**config.mk**
```make
export PLATFORM = asap7
export DESIGN_NAME = div_control_unit_flat
export DESIGN_NICKNAME = d
export VERILOG_FILES = /design/src/rtl/div_control_unit_pkg.sv /design/src/rtl/div_control_unit_if.sv /design/src/rtl/div_control_unit_datapath.sv /design/src/rtl/div_control_unit.sv /design/src/flat_wrapper.sv
export SDC_FILE = /design/constraint.sdc
export NUM_CORES = 1
export LEC_CHECK = 0
export ABC_CLOCK_PERIOD_IN_PS = 692
export BUFFER_PORTS_ARGS = -buffer_cell BUFx3_ASAP7_75t_R
export CAP_MARGIN = 20
export CORE_MARGIN = 1.2
export CORE_UTILIZATION = 64
export CORNER = BC
export DETAILED_ROUTE_END_ITERATION = 7
export PLACE_DENSITY = 0.95
export SLEW_MARGIN = 10
export SYNTH_ARGS = -nofsm -noshare
export SYNTH_HDL_FRONTEND = slang
export SYNTH_SLANG_ARGS = --single-unit
```
**constraint.sdc**
```tcl
# times in ps, capacitances in fF
create_clock -name clk -period 692 [get_ports clk]
set_input_delay 103.8 -clock clk [delete_from_list [all_inputs] [get_ports clk]]
set_output_delay 103.8 -clock clk [all_outputs]
set_load 0.5 [all_outputs]
```
**src/rtl/div_control_unit_pkg.sv**
```systemverilog
// Shared definitions for the restoring divider: default width and the one-hot controller encoding.
package div_control_unit_pkg;

  localparam int DIV_WIDTH = 8;

  localparam int IDX_IDLE  = 0;
  localparam int IDX_LOAD  = 1;
  localparam int IDX_SHIFT = 2;
  localparam int IDX_SUB   = 3;
  localparam int IDX_DONE  = 4;

  typedef enum logic [4:0] {
    S_IDLE  = 5'b00001,
    S_LOAD  = 5'b00010,
    S_SHIFT = 5'b00100,
    S_SUB   = 5'b01000,
    S_DONE  = 5'b10000
  } div_state_e;

endpackage

```
**src/rtl/div_control_unit_if.sv**
```systemverilog
// Request/result bundle between the ALU (master) and the divider (slave).
interface div_control_unit_if
  import div_control_unit_pkg::*;
#(
  parameter int WIDTH = DIV_WIDTH
);

  logic             start;
  logic [WIDTH-1:0] dividend;
  logic [WIDTH-1:0] divisor;
  logic             busy;
  logic             done;
  logic [WIDTH-1:0] quotient;
  logic [WIDTH-1:0] remainder;
  logic             div_by_zero;

  modport master (
    output start, dividend, divisor,
    input  busy, done, quotient, remainder, div_by_zero
  );

  modport slave (
    input  start, dividend, divisor,
    output busy, done, quotient, remainder, div_by_zero
  );

endinterface

```
**src/rtl/div_control_unit_datapath.sv**
```systemverilog
// Shift/subtract datapath: partial remainder A, quotient/dividend Q, divisor M and iteration counter.
module div_control_unit_datapath
  import div_control_unit_pkg::*;
#(
  parameter int WIDTH = DIV_WIDTH
) (
  input  logic             clk,
  input  logic             rst_n,
  input  logic             load_i,
  input  logic             shift_i,
  input  logic             sub_commit_i,
  input  logic [WIDTH-1:0] dividend_i,
  input  logic [WIDTH-1:0] divisor_i,
  output logic             count_zero_o,
  output logic             div_zero_o,
  output logic             borrow_o,
  output logic [WIDTH-1:0] q_o,
  output logic [WIDTH-1:0] a_sub_o
);

  localparam int CW = $clog2(WIDTH + 1);

  logic [WIDTH-1:0] a_q, a_d;
  logic [WIDTH-1:0] q_q, q_d;
  logic [WIDTH-1:0] m_q, m_d;
  logic [CW-1:0]    cnt_q, cnt_d;
  logic [WIDTH:0]   diff;

  // The extra top bit of the difference is the borrow that decides subtract vs restore.
  assign diff         = {1'b0, a_q} - {1'b0, m_q};
  assign borrow_o     = diff[WIDTH];
  assign a_sub_o      = borrow_o ? a_q : diff[WIDTH-1:0];
  assign count_zero_o = (cnt_q == '0);
  assign div_zero_o   = (m_q == '0);
  assign q_o          = q_q;

  always_comb begin
    // NOTE: every next-state value gets a hold default first, so no path leaves it unassigned and no latch is inferred.
    a_d   = a_q;
    q_d   = q_q;
    m_d   = m_q;
    cnt_d = cnt_q;
    if (load_i) begin
      a_d   = '0;
      q_d   = dividend_i;
      m_d   = divisor_i;
      cnt_d = CW'(WIDTH);
    end else if (shift_i) begin
      {a_d, q_d} = {a_q, q_q} << 1;
      cnt_d      = cnt_q - CW'(1);
    end else if (sub_commit_i) begin
      a_d = a_sub_o;
      q_d = {q_q[WIDTH-1:1], ~borrow_o};
    end
  end

  // NOTE: sequential state uses non-blocking assignments so all registers update from the same pre-edge values.
  always_ff @(posedge clk or negedge rst_n) begin
    if (!rst_n) begin
      a_q   <= '0;
      q_q   <= '0;
      m_q   <= '0;
      cnt_q <= '0;
    end else begin
      a_q   <= a_d;
      q_q   <= q_d;
      m_q   <= m_d;
      cnt_q <= cnt_d;
    end
  end

endmodule

```
**src/rtl/div_control_unit.sv**
```systemverilog
// Multi-cycle restoring divider: one-hot controller plus result registers around the shift/subtract datapath.
module div_control_unit
  import div_control_unit_pkg::*;
#(
  parameter int WIDTH = DIV_WIDTH
) (
  input  logic               clk,
  input  logic               rst_n,
  div_control_unit_if.slave  bus
);

  div_state_e       state_q;
  logic [WIDTH-1:0] quot_q;
  logic [WIDTH-1:0] rem_q;
  logic             dbz_q;

  logic             load, shift, sub_commit;
  logic             count_zero, div_zero, borrow;
  logic [WIDTH-1:0] dp_q, dp_a_sub;

  assign load       = state_q[IDX_IDLE] & bus.start;
  assign shift      = state_q[IDX_SHIFT];
  assign sub_commit = state_q[IDX_SUB];

  div_control_unit_datapath #(.WIDTH(WIDTH)) u_datapath (
    .clk          (clk),
    .rst_n        (rst_n),
    .load_i       (load),
    .shift_i      (shift),
    .sub_commit_i (sub_commit),
    .dividend_i   (bus.dividend),
    .divisor_i    (bus.divisor),
    .count_zero_o (count_zero),
    .div_zero_o   (div_zero),
    .borrow_o     (borrow),
    .q_o          (dp_q),
    .a_sub_o      (dp_a_sub)
  );

  always_ff @(posedge clk or negedge rst_n) begin
    if (!rst_n) begin
      state_q <= S_IDLE;
      quot_q  <= '0;
      rem_q   <= '0;
      dbz_q   <= 1'b0;
    end else begin
      case (state_q)
        S_IDLE: if (bus.start) state_q <= S_LOAD;
        S_LOAD: begin
          if (div_zero) begin
            state_q <= S_DONE;
            quot_q  <= '1;
            rem_q   <= dp_q;
            dbz_q   <= 1'b1;
          end else begin
            state_q <= S_SHIFT;
            dbz_q   <= 1'b0;
          end
        end
        S_SHIFT: state_q <= S_SUB;
        S_SUB: begin
          if (count_zero) begin
            state_q <= S_DONE;
            quot_q  <= {dp_q[WIDTH-1:1], ~borrow};
            rem_q   <= dp_a_sub;
          end else begin
            state_q <= S_SHIFT;
          end
        end
        S_DONE:  state_q <= S_IDLE;
        default: state_q <= S_IDLE;
      endcase
    end
  end

  assign bus.busy        = state_q[IDX_LOAD] | state_q[IDX_SHIFT] | state_q[IDX_SUB];
  assign bus.done        = state_q[IDX_DONE];
  assign bus.quotient    = quot_q;
  assign bus.remainder   = rem_q;
  assign bus.div_by_zero = dbz_q;

endmodule

```
**src/flat_wrapper.sv**
```systemverilog
// flat-port wrapper written by rule: the top's interface ports become plain ports
module div_control_unit_flat import div_control_unit_pkg::*;
#(
  parameter int WIDTH = DIV_WIDTH
)
  (clk, rst_n, bus_start, bus_dividend, bus_divisor, bus_busy, bus_done, bus_quotient, bus_remainder, bus_div_by_zero);
  div_control_unit_if #(.WIDTH(WIDTH)) bus_i ();
  input  logic clk;
  input  logic rst_n;
  input wire logic [$bits(bus_i.start)-1:0] bus_start;
  input wire logic [$bits(bus_i.dividend)-1:0] bus_dividend;
  input wire logic [$bits(bus_i.divisor)-1:0] bus_divisor;
  output wire logic [$bits(bus_i.busy)-1:0] bus_busy;
  output wire logic [$bits(bus_i.done)-1:0] bus_done;
  output wire logic [$bits(bus_i.quotient)-1:0] bus_quotient;
  output wire logic [$bits(bus_i.remainder)-1:0] bus_remainder;
  output wire logic [$bits(bus_i.div_by_zero)-1:0] bus_div_by_zero;
  assign bus_i.start = bus_start;
  assign bus_i.dividend = bus_dividend;
  assign bus_i.divisor = bus_divisor;
  assign bus_busy = bus_i.busy;
  assign bus_done = bus_i.done;
  assign bus_quotient = bus_i.quotient;
  assign bus_remainder = bus_i.remainder;
  assign bus_div_by_zero = bus_i.div_by_zero;
  div_control_unit #(.WIDTH(WIDTH)) u_core (.clk(clk), .rst_n(rst_n), .bus(bus_i));
endmodule
```
==> results of run 1 <==
-- worst register-to-register path: cells and delay by family, from the launching register on --
| kind | cells | stage delay (ps) |
|---|---|---|
| buffers and inverters | 2 | 79 |
| AO/OA/AOI/OAI | 3 | 108 |
| AND/OR/NAND/NOR | 3 | 121 |
| flip-flops | 1 | 102 |
-- area by class of cell --
| cell class | count | area, µm² |
|---|---|---|
| multi-input cells | 214 | 23.08 |
| flip-flops and latches | 50 | 18.95 |
| fillers | 328 | 15.92 |
| repair buffers | 37 | 3.237 |
| tie cells | 50 | 2.187 |
| inverters | 45 | 2.027 |
| well taps | 60 | 1.750 |
| clock buffers | 5 | 0.3645 |
| clock inverters | 3 | 0.2770 |
-- registers in the layout (all words and copies together), names as in the netlist --
signal                   flops
u_core.bus.div_by_zero       1
u_core.u_datapath.q_o        8
u_core.bus.quotient          8
u_core.u_datapath.m_q        8
u_core.state_q               5
u_core.u_datapath.cnt_q      4
u_core.u_datapath.a_q        8
u_core.bus.remainder         8
-- where the power goes --
group / switching, mW / leakage [nW] / total, mW / internal (mW)
Combinational: 0.196 / 20.0 / 0.402 / 0.205
Sequential: 0.0721 / 5.82 / 0.252 / 0.180
Clock: 0.0389 / 0.429 / 0.0526 / 0.0137
-- kinds of logic (layout without fill, tap and decap cells) --
family | after synthesis | count (layout) | share of synthesized area [%]
flops | 50 | 50 | 41.43
compound gates | 89 | 89 | 23.04
other cells | 1 | 50 | 0.09560
xor+xnor | 11 | 11 | 3.920
simple gates | 110 | 110 | 22.18
fa+ha+maj | 4 | 4 | 1.307
buf+inv | 65 | 90 | 8.031
-- cell usage in the layout, fill, tap and decap left out, drive strengths merged, types with 2 or more instances in the layout --
cell type,instances
AND4,6
OR5,6
AO211,3
OA211,14
OAI21,8
XNOR2,7
AOI221,2
DFFASRHQN,50
AO32,4
MAJ,3
AND5,2
INV,48
AO21,27
AOI21,8
NOR2,11
XOR2,4
OR4,8
AOI22,8
OR3,17
NAND2,20
AOI211,3
AND2,13
BUF,42
OA21,10
TIEHI,50
AND3,25
-- metrics by stage --
stage               hold WS (ps)  power, mW  instance area (µm²)
finish                     37.83     0.7064                51.88
global route               39.03     0.7288                51.88
CTS                        37.72     0.7032                51.88
detailed placement         38.88     0.6542                51.23
global placement           38.33     0.6466                51.23
floorplan                  37.25     0.5909                47.90
-- final timing paths --
path	endpoint	slack (ps)	depth (start not counted)
max	u_core.bus.remainder[2]$_DFFE_PN0P_	268	8
min	u_core.bus.quotient[2]$_DFFE_PN0P_	38	1
max reg2reg	u_core.bus.remainder[2]$_DFFE_PN0P_	268	8
min reg2reg	u_core.bus.quotient[2]$_DFFE_PN0P_	38	1
max in group asynchronous	u_core.state_q[0]$_DFFE_PN1P_	570	1
min in group asynchronous	u_core.u_datapath.cnt_q[2]$_DFFE_PN0P_	69	1
-- routing by layer --
metal	vias to the layer above	global-route usage [%]
M5	0	2.098
M1	1244	-
M6	0	0
M2	1852	20.27
M4	31	1.928
M7	-	0
M3	277	19.05
-- Yosys cell counts (2+ instances only) --
cell type	instances	area, µm²
AOI221x1	2	0.4082
AO211x2	3	0.6998
OA21x2	10	1.021
AND4x1	6	0.6124
AND2x2	13	1.137
MAJx2	3	0.3937
BUFx3	2	0.1750
NAND2x1	20	1.750
XNOR2x2	6	0.9623
OR4x1	8	0.8165
AOI21x1	8	0.9331
NOR2x1	11	0.9623
AOI22x1	8	1.166
BUFx2	15	1.094
AND5x1	2	0.2333
OAI21x1	8	0.9331
DFFASRHQNx1	50	18.95
AND3x1	24	2.100
INVx1	42	1.837
BUFx4f	2	0.2333
INVx2	2	0.1166
XOR2x2	3	0.4811
OR5x1	6	0.6998
AO21x1	26	2.274
OR3x1	17	1.487
AOI211x1	3	0.5249
AO32x1	4	0.4666
OA211x2	14	1.633
==> results.sh, run 1 <==
export IMPL_postCtsSetupBuffers=0
export IMPL_synth_flop_cell="DFFASRHQNx1"
export IMPL_cts_made_buffers=5
export IMPL_grt_first_pass_wirelength_mm=1.427
export IMPL_cp_arrival_ps=454
export IMPL_min_period_ps=423.6
export IMPL_crit_path_start="u_core.state_q[2]$_DFFE_PN0P_"
export IMPL_hold_class="reg -> reg"
export IMPL_ios=38
export IMPL_dp_hpwl_um=668
export IMPL_core_um2=67.80
export IMPL_crit_path_max_fanout=25
export IMPL_drt_wl_total_um=888
export IMPL_synth_area_um2=45.75
export IMPL_die_h_um=10.86
export IMPL_core_rowCount=30
export IMPL_ant_nets=0
export IMPL_grt_max_degree=51
export IMPL_drt_iter0_drc=103
export IMPL_clockBufferDepth=2
export IMPL_route_m4_wl_um=105
export IMPL_ys_seq_elements=50
export IMPL_routed_via_density=7.336
export IMPL_cts_clk_slew_worst_paths_ps=38
export IMPL_r2r_start="u_core.state_q[2]$_DFFE_PN0P_"
export IMPL_place_ws_ps=287.4
export IMPL_final_util_pct=76.52
export IMPL_rsz0062_at_grt="no"
export IMPL_ir_worst_vdd_uv=3102
export IMPL_start_util_pct=67.48
export IMPL_diodes=0
export IMPL_async_flop_share_pct=100.0
export IMPL_path_cells="INVx2 > OR5x1 > OAI22x1 > AO21x2 > INVx3 > AND3x1 > AOI21x1 > AND3x1"
export IMPL_area_growth_pct=13.38
export IMPL_fmax_mhz=2361
export IMPL_dieArea_um2=117.8
export IMPL_cts_root_buf="BUFx2"
export IMPL_finClkSkew_ps=5.094
export IMPL_cts_resized_gates=0
export IMPL_slowest_delay_ps=102
export IMPL_finalHoldViolCount=0
export IMPL_fin_cells=464
export IMPL_grt_overflow_total=0
export IMPL_m3_length_um=464
export IMPL_globalplace_congestion=0.5911
export IMPL_powerDensity_nw_per_um2=13620
export IMPL_cts_sinks=50
export IMPL_wl_per_cell_um=1.914
export IMPL_finalNetCount=423
export IMPL_hold_start="u_core.bus.quotient[2]$_DFFE_PN0P_"
export IMPL_slew_headroom_pct=54.77
export IMPL_cp_required_ps=722
export IMPL_yosys_warnings=1
export IMPL_crit_path_start_kind="flip-flop"
export IMPL_layout_drive_gt1_share_pct=25.74
export IMPL_crit_type="reg -> reg"
export IMPL_chipWidth_um=10.86
export IMPL_dr_max_layer_used="M5"
export IMPL_placedCellCount=456
export IMPL_p_leak_nw=26.21
export IMPL_drv_cap=0
export IMPL_drc_errors=0
export IMPL_ys_seq_area_share_pct=41.43
export IMPL_end_kind="flip-flop"
export IMPL_cp_slowest_cell="DFFASRHQNx1"
export IMPL_drv_slew=0
export IMPL_finalSetupTns_ps=0
export IMPL_firstDrtPassIters=3
export IMPL_setup_violations=0
export IMPL_worst_slack_ps=268.4
export IMPL_synth_cell_types=40
export IMPL_vias=3404
export IMPL_postSynthCellCount=330
export IMPL_portBuffers=37
export IMPL_crit_top_cell="AND3x1"
export IMPL_critPathTopFamily="simple AND/OR/NAND/NOR gates"
export IMPL_cts_hold_buf=0
export IMPL_track_usage_pct=8.962
export IMPL_status="complete, no violations"
export IMPL_worstSkewPairLatency_ps=44
export IMPL_cts_tree="done"
export IMPL_crit_buf_inv=2
export IMPL_htree_levels=2
export IMPL_tightest_slew_ps=144.7
export IMPL_drt_m2_wl_um=290
export IMPL_grt_pass1_vias=3076
export IMPL_post_route_period_util_pct=61.22
export IMPL_syn_avg_cell_area_um2=0.1386
Note: power is estimated with default switching activity, not from simulation.
==> inputs of run 2 (changes only) <==
--- a/config.mk
+++ b/config.mk
@@ -5,14 +5,15 @@
 export SDC_FILE = /design/constraint.sdc
 export NUM_CORES = 1
 export LEC_CHECK = 0
-export ABC_CLOCK_PERIOD_IN_PS = 692
+export ABC_AREA = 1
+export ABC_CLOCK_PERIOD_IN_PS = 360
 export BUFFER_PORTS_ARGS = -buffer_cell BUFx3_ASAP7_75t_R
 export CAP_MARGIN = 20
 export CORE_MARGIN = 1.2
-export CORE_UTILIZATION = 64
+export CORE_UTILIZATION = 54
 export CORNER = BC
 export DETAILED_ROUTE_END_ITERATION = 7
-export PLACE_DENSITY = 0.95
+export PLACE_DENSITY = 0.88
 export SLEW_MARGIN = 10
 export SYNTH_ARGS = -nofsm -noshare
 export SYNTH_HDL_FRONTEND = slang
==> constraint.sdc (replaced) <==
# times in ps, capacitances in fF
create_clock -name clk -period 360 [get_ports clk]
set_input_delay 54 -clock clk [delete_from_list [all_inputs] [get_ports clk]]
set_output_delay 54 -clock clk [all_outputs]
set_load 0.5 [all_outputs]
==> run 2 against run 1 <==
Clock power increased by 100%. Highest routed layer unchanged. Combinational power grew 120%. Largest cell class unchanged. Clock skew fell by 0.27 ps. Global-route usage shrank 1.1 points. Total power rose by 100%. Die area is 26% higher. Wire length up 4.2%.
==> results.sh, run 2 <==
export IMPL_status="complete, no violations"
export IMPL_die_h_um=12.16
export IMPL_synth_top_area_share_pct=36.84
export IMPL_final_common_cell="INVx1"
export IMPL_wl_per_cell_um=1.779
export IMPL_area_growth_pct=12.13
export IMPL_globalplace_congestion=0.5643
export IMPL_cts_tree="done"
export IMPL_layout_common_cells="51 x INVx1, 50 x DFFASRHQNx1, 50 x TIEHIx1"
export IMPL_hold_depth=2
export IMPL_ys_seq_elements=50
export IMPL_finalSetupTns_ps=0
export IMPL_crit_type="reg -> reg"
export IMPL_clockBufferDepth=2
export IMPL_synthTopCellsByArea="DFFASRHQNx1 37%, NOR2x1 8.0%, NAND2x1 7.5%"
export IMPL_dr_max_layer_used="M5"
export IMPL_chipWidth_um=12.16
export IMPL_crit_path_max_fanout=10
export IMPL_routed_via_density=6.481
export IMPL_r2r_start="u_core.u_datapath.m_q[1]$_DFFE_PN0P_"
export IMPL_ir_worst_vdd_uv=5643
export IMPL_synth_area_leader_cell="DFFASRHQNx1"
export IMPL_fillCellCount=470
export IMPL_drt_iter0_drc=76
export IMPL_slew_headroom_pct=57.47
export IMPL_drv_slew=0
export IMPL_m3_length_um=488
export IMPL_cts_sinks=50
export IMPL_total_power_mw=1.435
export IMPL_crit_path_start_kind="flip-flop"
export IMPL_synth_flop_cell="DFFASRHQNx1"
export IMPL_drt_wl_total_um=925
export IMPL_async_flop_share_pct=100.0
export IMPL_grt_first_pass_wirelength_mm=1.544
export IMPL_cts_made_buffers=5
export IMPL_seq_area_um2=18.95
export IMPL_postSynthCellCount=372
export IMPL_worstSkewPairLatency_ps=45
export IMPL_finalHoldViolCount=0
export IMPL_powerDensity_nw_per_um2=24880
export IMPL_grt_max_degree=51
export IMPL_cts_hold_buf=0
export IMPL_route_m4_wl_um=90
export IMPL_dp_hpwl_um=712.3
export IMPL_finalNetCount=469
export IMPL_postCtsSetupBuffers=0
export IMPL_cts_clk_slew_worst_paths_ps=37
export IMPL_min_period_ps=282.0
export IMPL_synthTopCellsByCount="51 x INVx1, 50 x DFFASRHQNx1, 47 x NOR2x1"
export IMPL_reg2reg_depth=9
export IMPL_hold_end="u_core.state_q[0]$_DFFE_PN1P_"
export IMPL_start_util_pct=56.33
export IMPL_dieArea_um2=147.9
export IMPL_cp_arrival_ps=313
export IMPL_hold_start="bus_start"
export IMPL_hold_class="in -> reg"
export IMPL_portBuffers=37
export IMPL_htree_levels=2
export IMPL_drt_m2_wl_um=319
export IMPL_ios=38
export IMPL_grt_overflow_total=0
export IMPL_firstDrtPassIters=4
export IMPL_synth_cell_types=36
export IMPL_synthMostInstantiatedCell="INVx1"
export IMPL_finClkSkew_ps=4.822
export IMPL_ant_nets=0
export IMPL_core_um2=91.34
export IMPL_tightest_slew_ps=136.1
export IMPL_synth_area_um2=51.45
export IMPL_core_rowCount=35
export IMPL_cts_root_buf="BUFx2"
export IMPL_multi_input_area_um2=27.25
export IMPL_track_usage_pct=7.847
export IMPL_setup_violations=0
export IMPL_r2r_end="u_core.u_datapath.a_q[3]$_DFFE_PN0P_"
export IMPL_cp_required_ps=391
export IMPL_ys_seq_area_share_pct=36.84
export IMPL_p_leak_nw=30.17
export IMPL_layout_drive_gt1_share_pct=22.00
export IMPL_post_route_period_util_pct=78.34
export IMPL_rsz0062_at_grt="no"
export IMPL_r2r_slack_ps=78
export IMPL_cts_resized_gates=0
export IMPL_fmax_mhz=3546
export IMPL_grt_pass1_vias=3279
export IMPL_vias=3370
export IMPL_end_kind="flip-flop"
export IMPL_drv_cap=0
export IMPL_yosys_warnings=1
export IMPL_diodes=0
export IMPL_drc_errors=0
export IMPL_syn_avg_cell_area_um2=0.1383
[run 2: worst max path at each step]
stage / from / to / slack (ps) / cells after the start
2_1_floorplan: u_core.u_datapath.a_q[0]$_DFFE_PN0P_ / u_core.u_datapath.a_q[6]$_DFFE_PN0P_ / 115 / 10
3_3_place_gp: u_core.u_datapath.a_q[0]$_DFFE_PN0P_ / u_core.bus.remainder[0]$_DFFE_PN0P_ / 71 / 8
3_5_place_dp: u_core.u_datapath.a_q[0]$_DFFE_PN0P_ / u_core.u_datapath.a_q[3]$_DFFE_PN0P_ / 85 / 10
4_1_cts: u_core.u_datapath.m_q[1]$_DFFE_PN0P_ / u_core.u_datapath.a_q[3]$_DFFE_PN0P_ / 78 / 9
5_1_grt: u_core.u_datapath.m_q[1]$_DFFE_PN0P_ / u_core.u_datapath.a_q[3]$_DFFE_PN0P_ / 66 / 9
6_report: u_core.u_datapath.m_q[1]$_DFFE_PN0P_ / u_core.u_datapath.a_q[3]$_DFFE_PN0P_ / 78 / 9
[run 2: area by class of cell]
type	instances	area share, %
tie cells	50	3.791
clock buffers	5	0.6318
clock inverters	3	0.8845
well taps	70	3.538
inverters	60	4.802
repair buffers	40	6.267
flip-flops and latches	50	32.85
multi-input cells	242	47.23
[run 2: per-layer routing]
| layer | track usage, % | up-vias |
|---|---|---|
| M2 | 17.61 | 1833 |
| M4 | 1.525 | 27 |
| M3 | 16.80 | 226 |
| M5 | 2.095 | 0 |
| M6 | 0 | 0 |
| M7 | 0 | - |
| M1 | - | 1284 |
[run 2: through the flow]
step / std cells / hold WS, ps / setup slack, ps / cell area, µm² / util (%)
after floorplan: 421 / 28.21 / 114.6 / 53.60 / -
after global placement: 511 / 39.83 / 70.81 / 56.61 / 61.98
after detailed placement: 512 / 39.97 / 85.06 / 56.82 / 62.20
after CTS: 520 / 9.669 / 78.30 / 57.69 / 63.16
after global routing: 520 / 7.664 / 66.28 / 57.69 / 63.16
final: 520 / 9.767 / 77.99 / 57.69 / 63.16
[run 2: logic make-up (layout without fill, tap and decap cells)]
kind of cell,Yosys count,count (layout),synth area share [%]
and+or+nand+nor,140,140,28.39
AOI/OAI and AO/OA,86,86,19.41
buffers and inverters,79,108,10.12
DFF,50,50,36.84
xor gates and xnor gates,15,15,4.761
adders and majority gates,1,1,0.3967
other,1,50,0.08501
[run 2: power breakdown]
part | switching (mW) | internal (mW) | total (mW)
clock network | 0.0786 | 0.0269 | 0.105
logic | 0.507 | 0.386 | 0.893
registers | 0.119 | 0.318 | 0.437
[run 2: critical path: stages, from the launching register on]
cell and delay, ps:
DFFASRHQNx1 60, INVx1 30, FAx1 39, NAND3x2 30, NAND2x2 12, AOI21x1 26, BUFx10 29, AND2x2 19
NOR3x1 10, OAI21x1 11
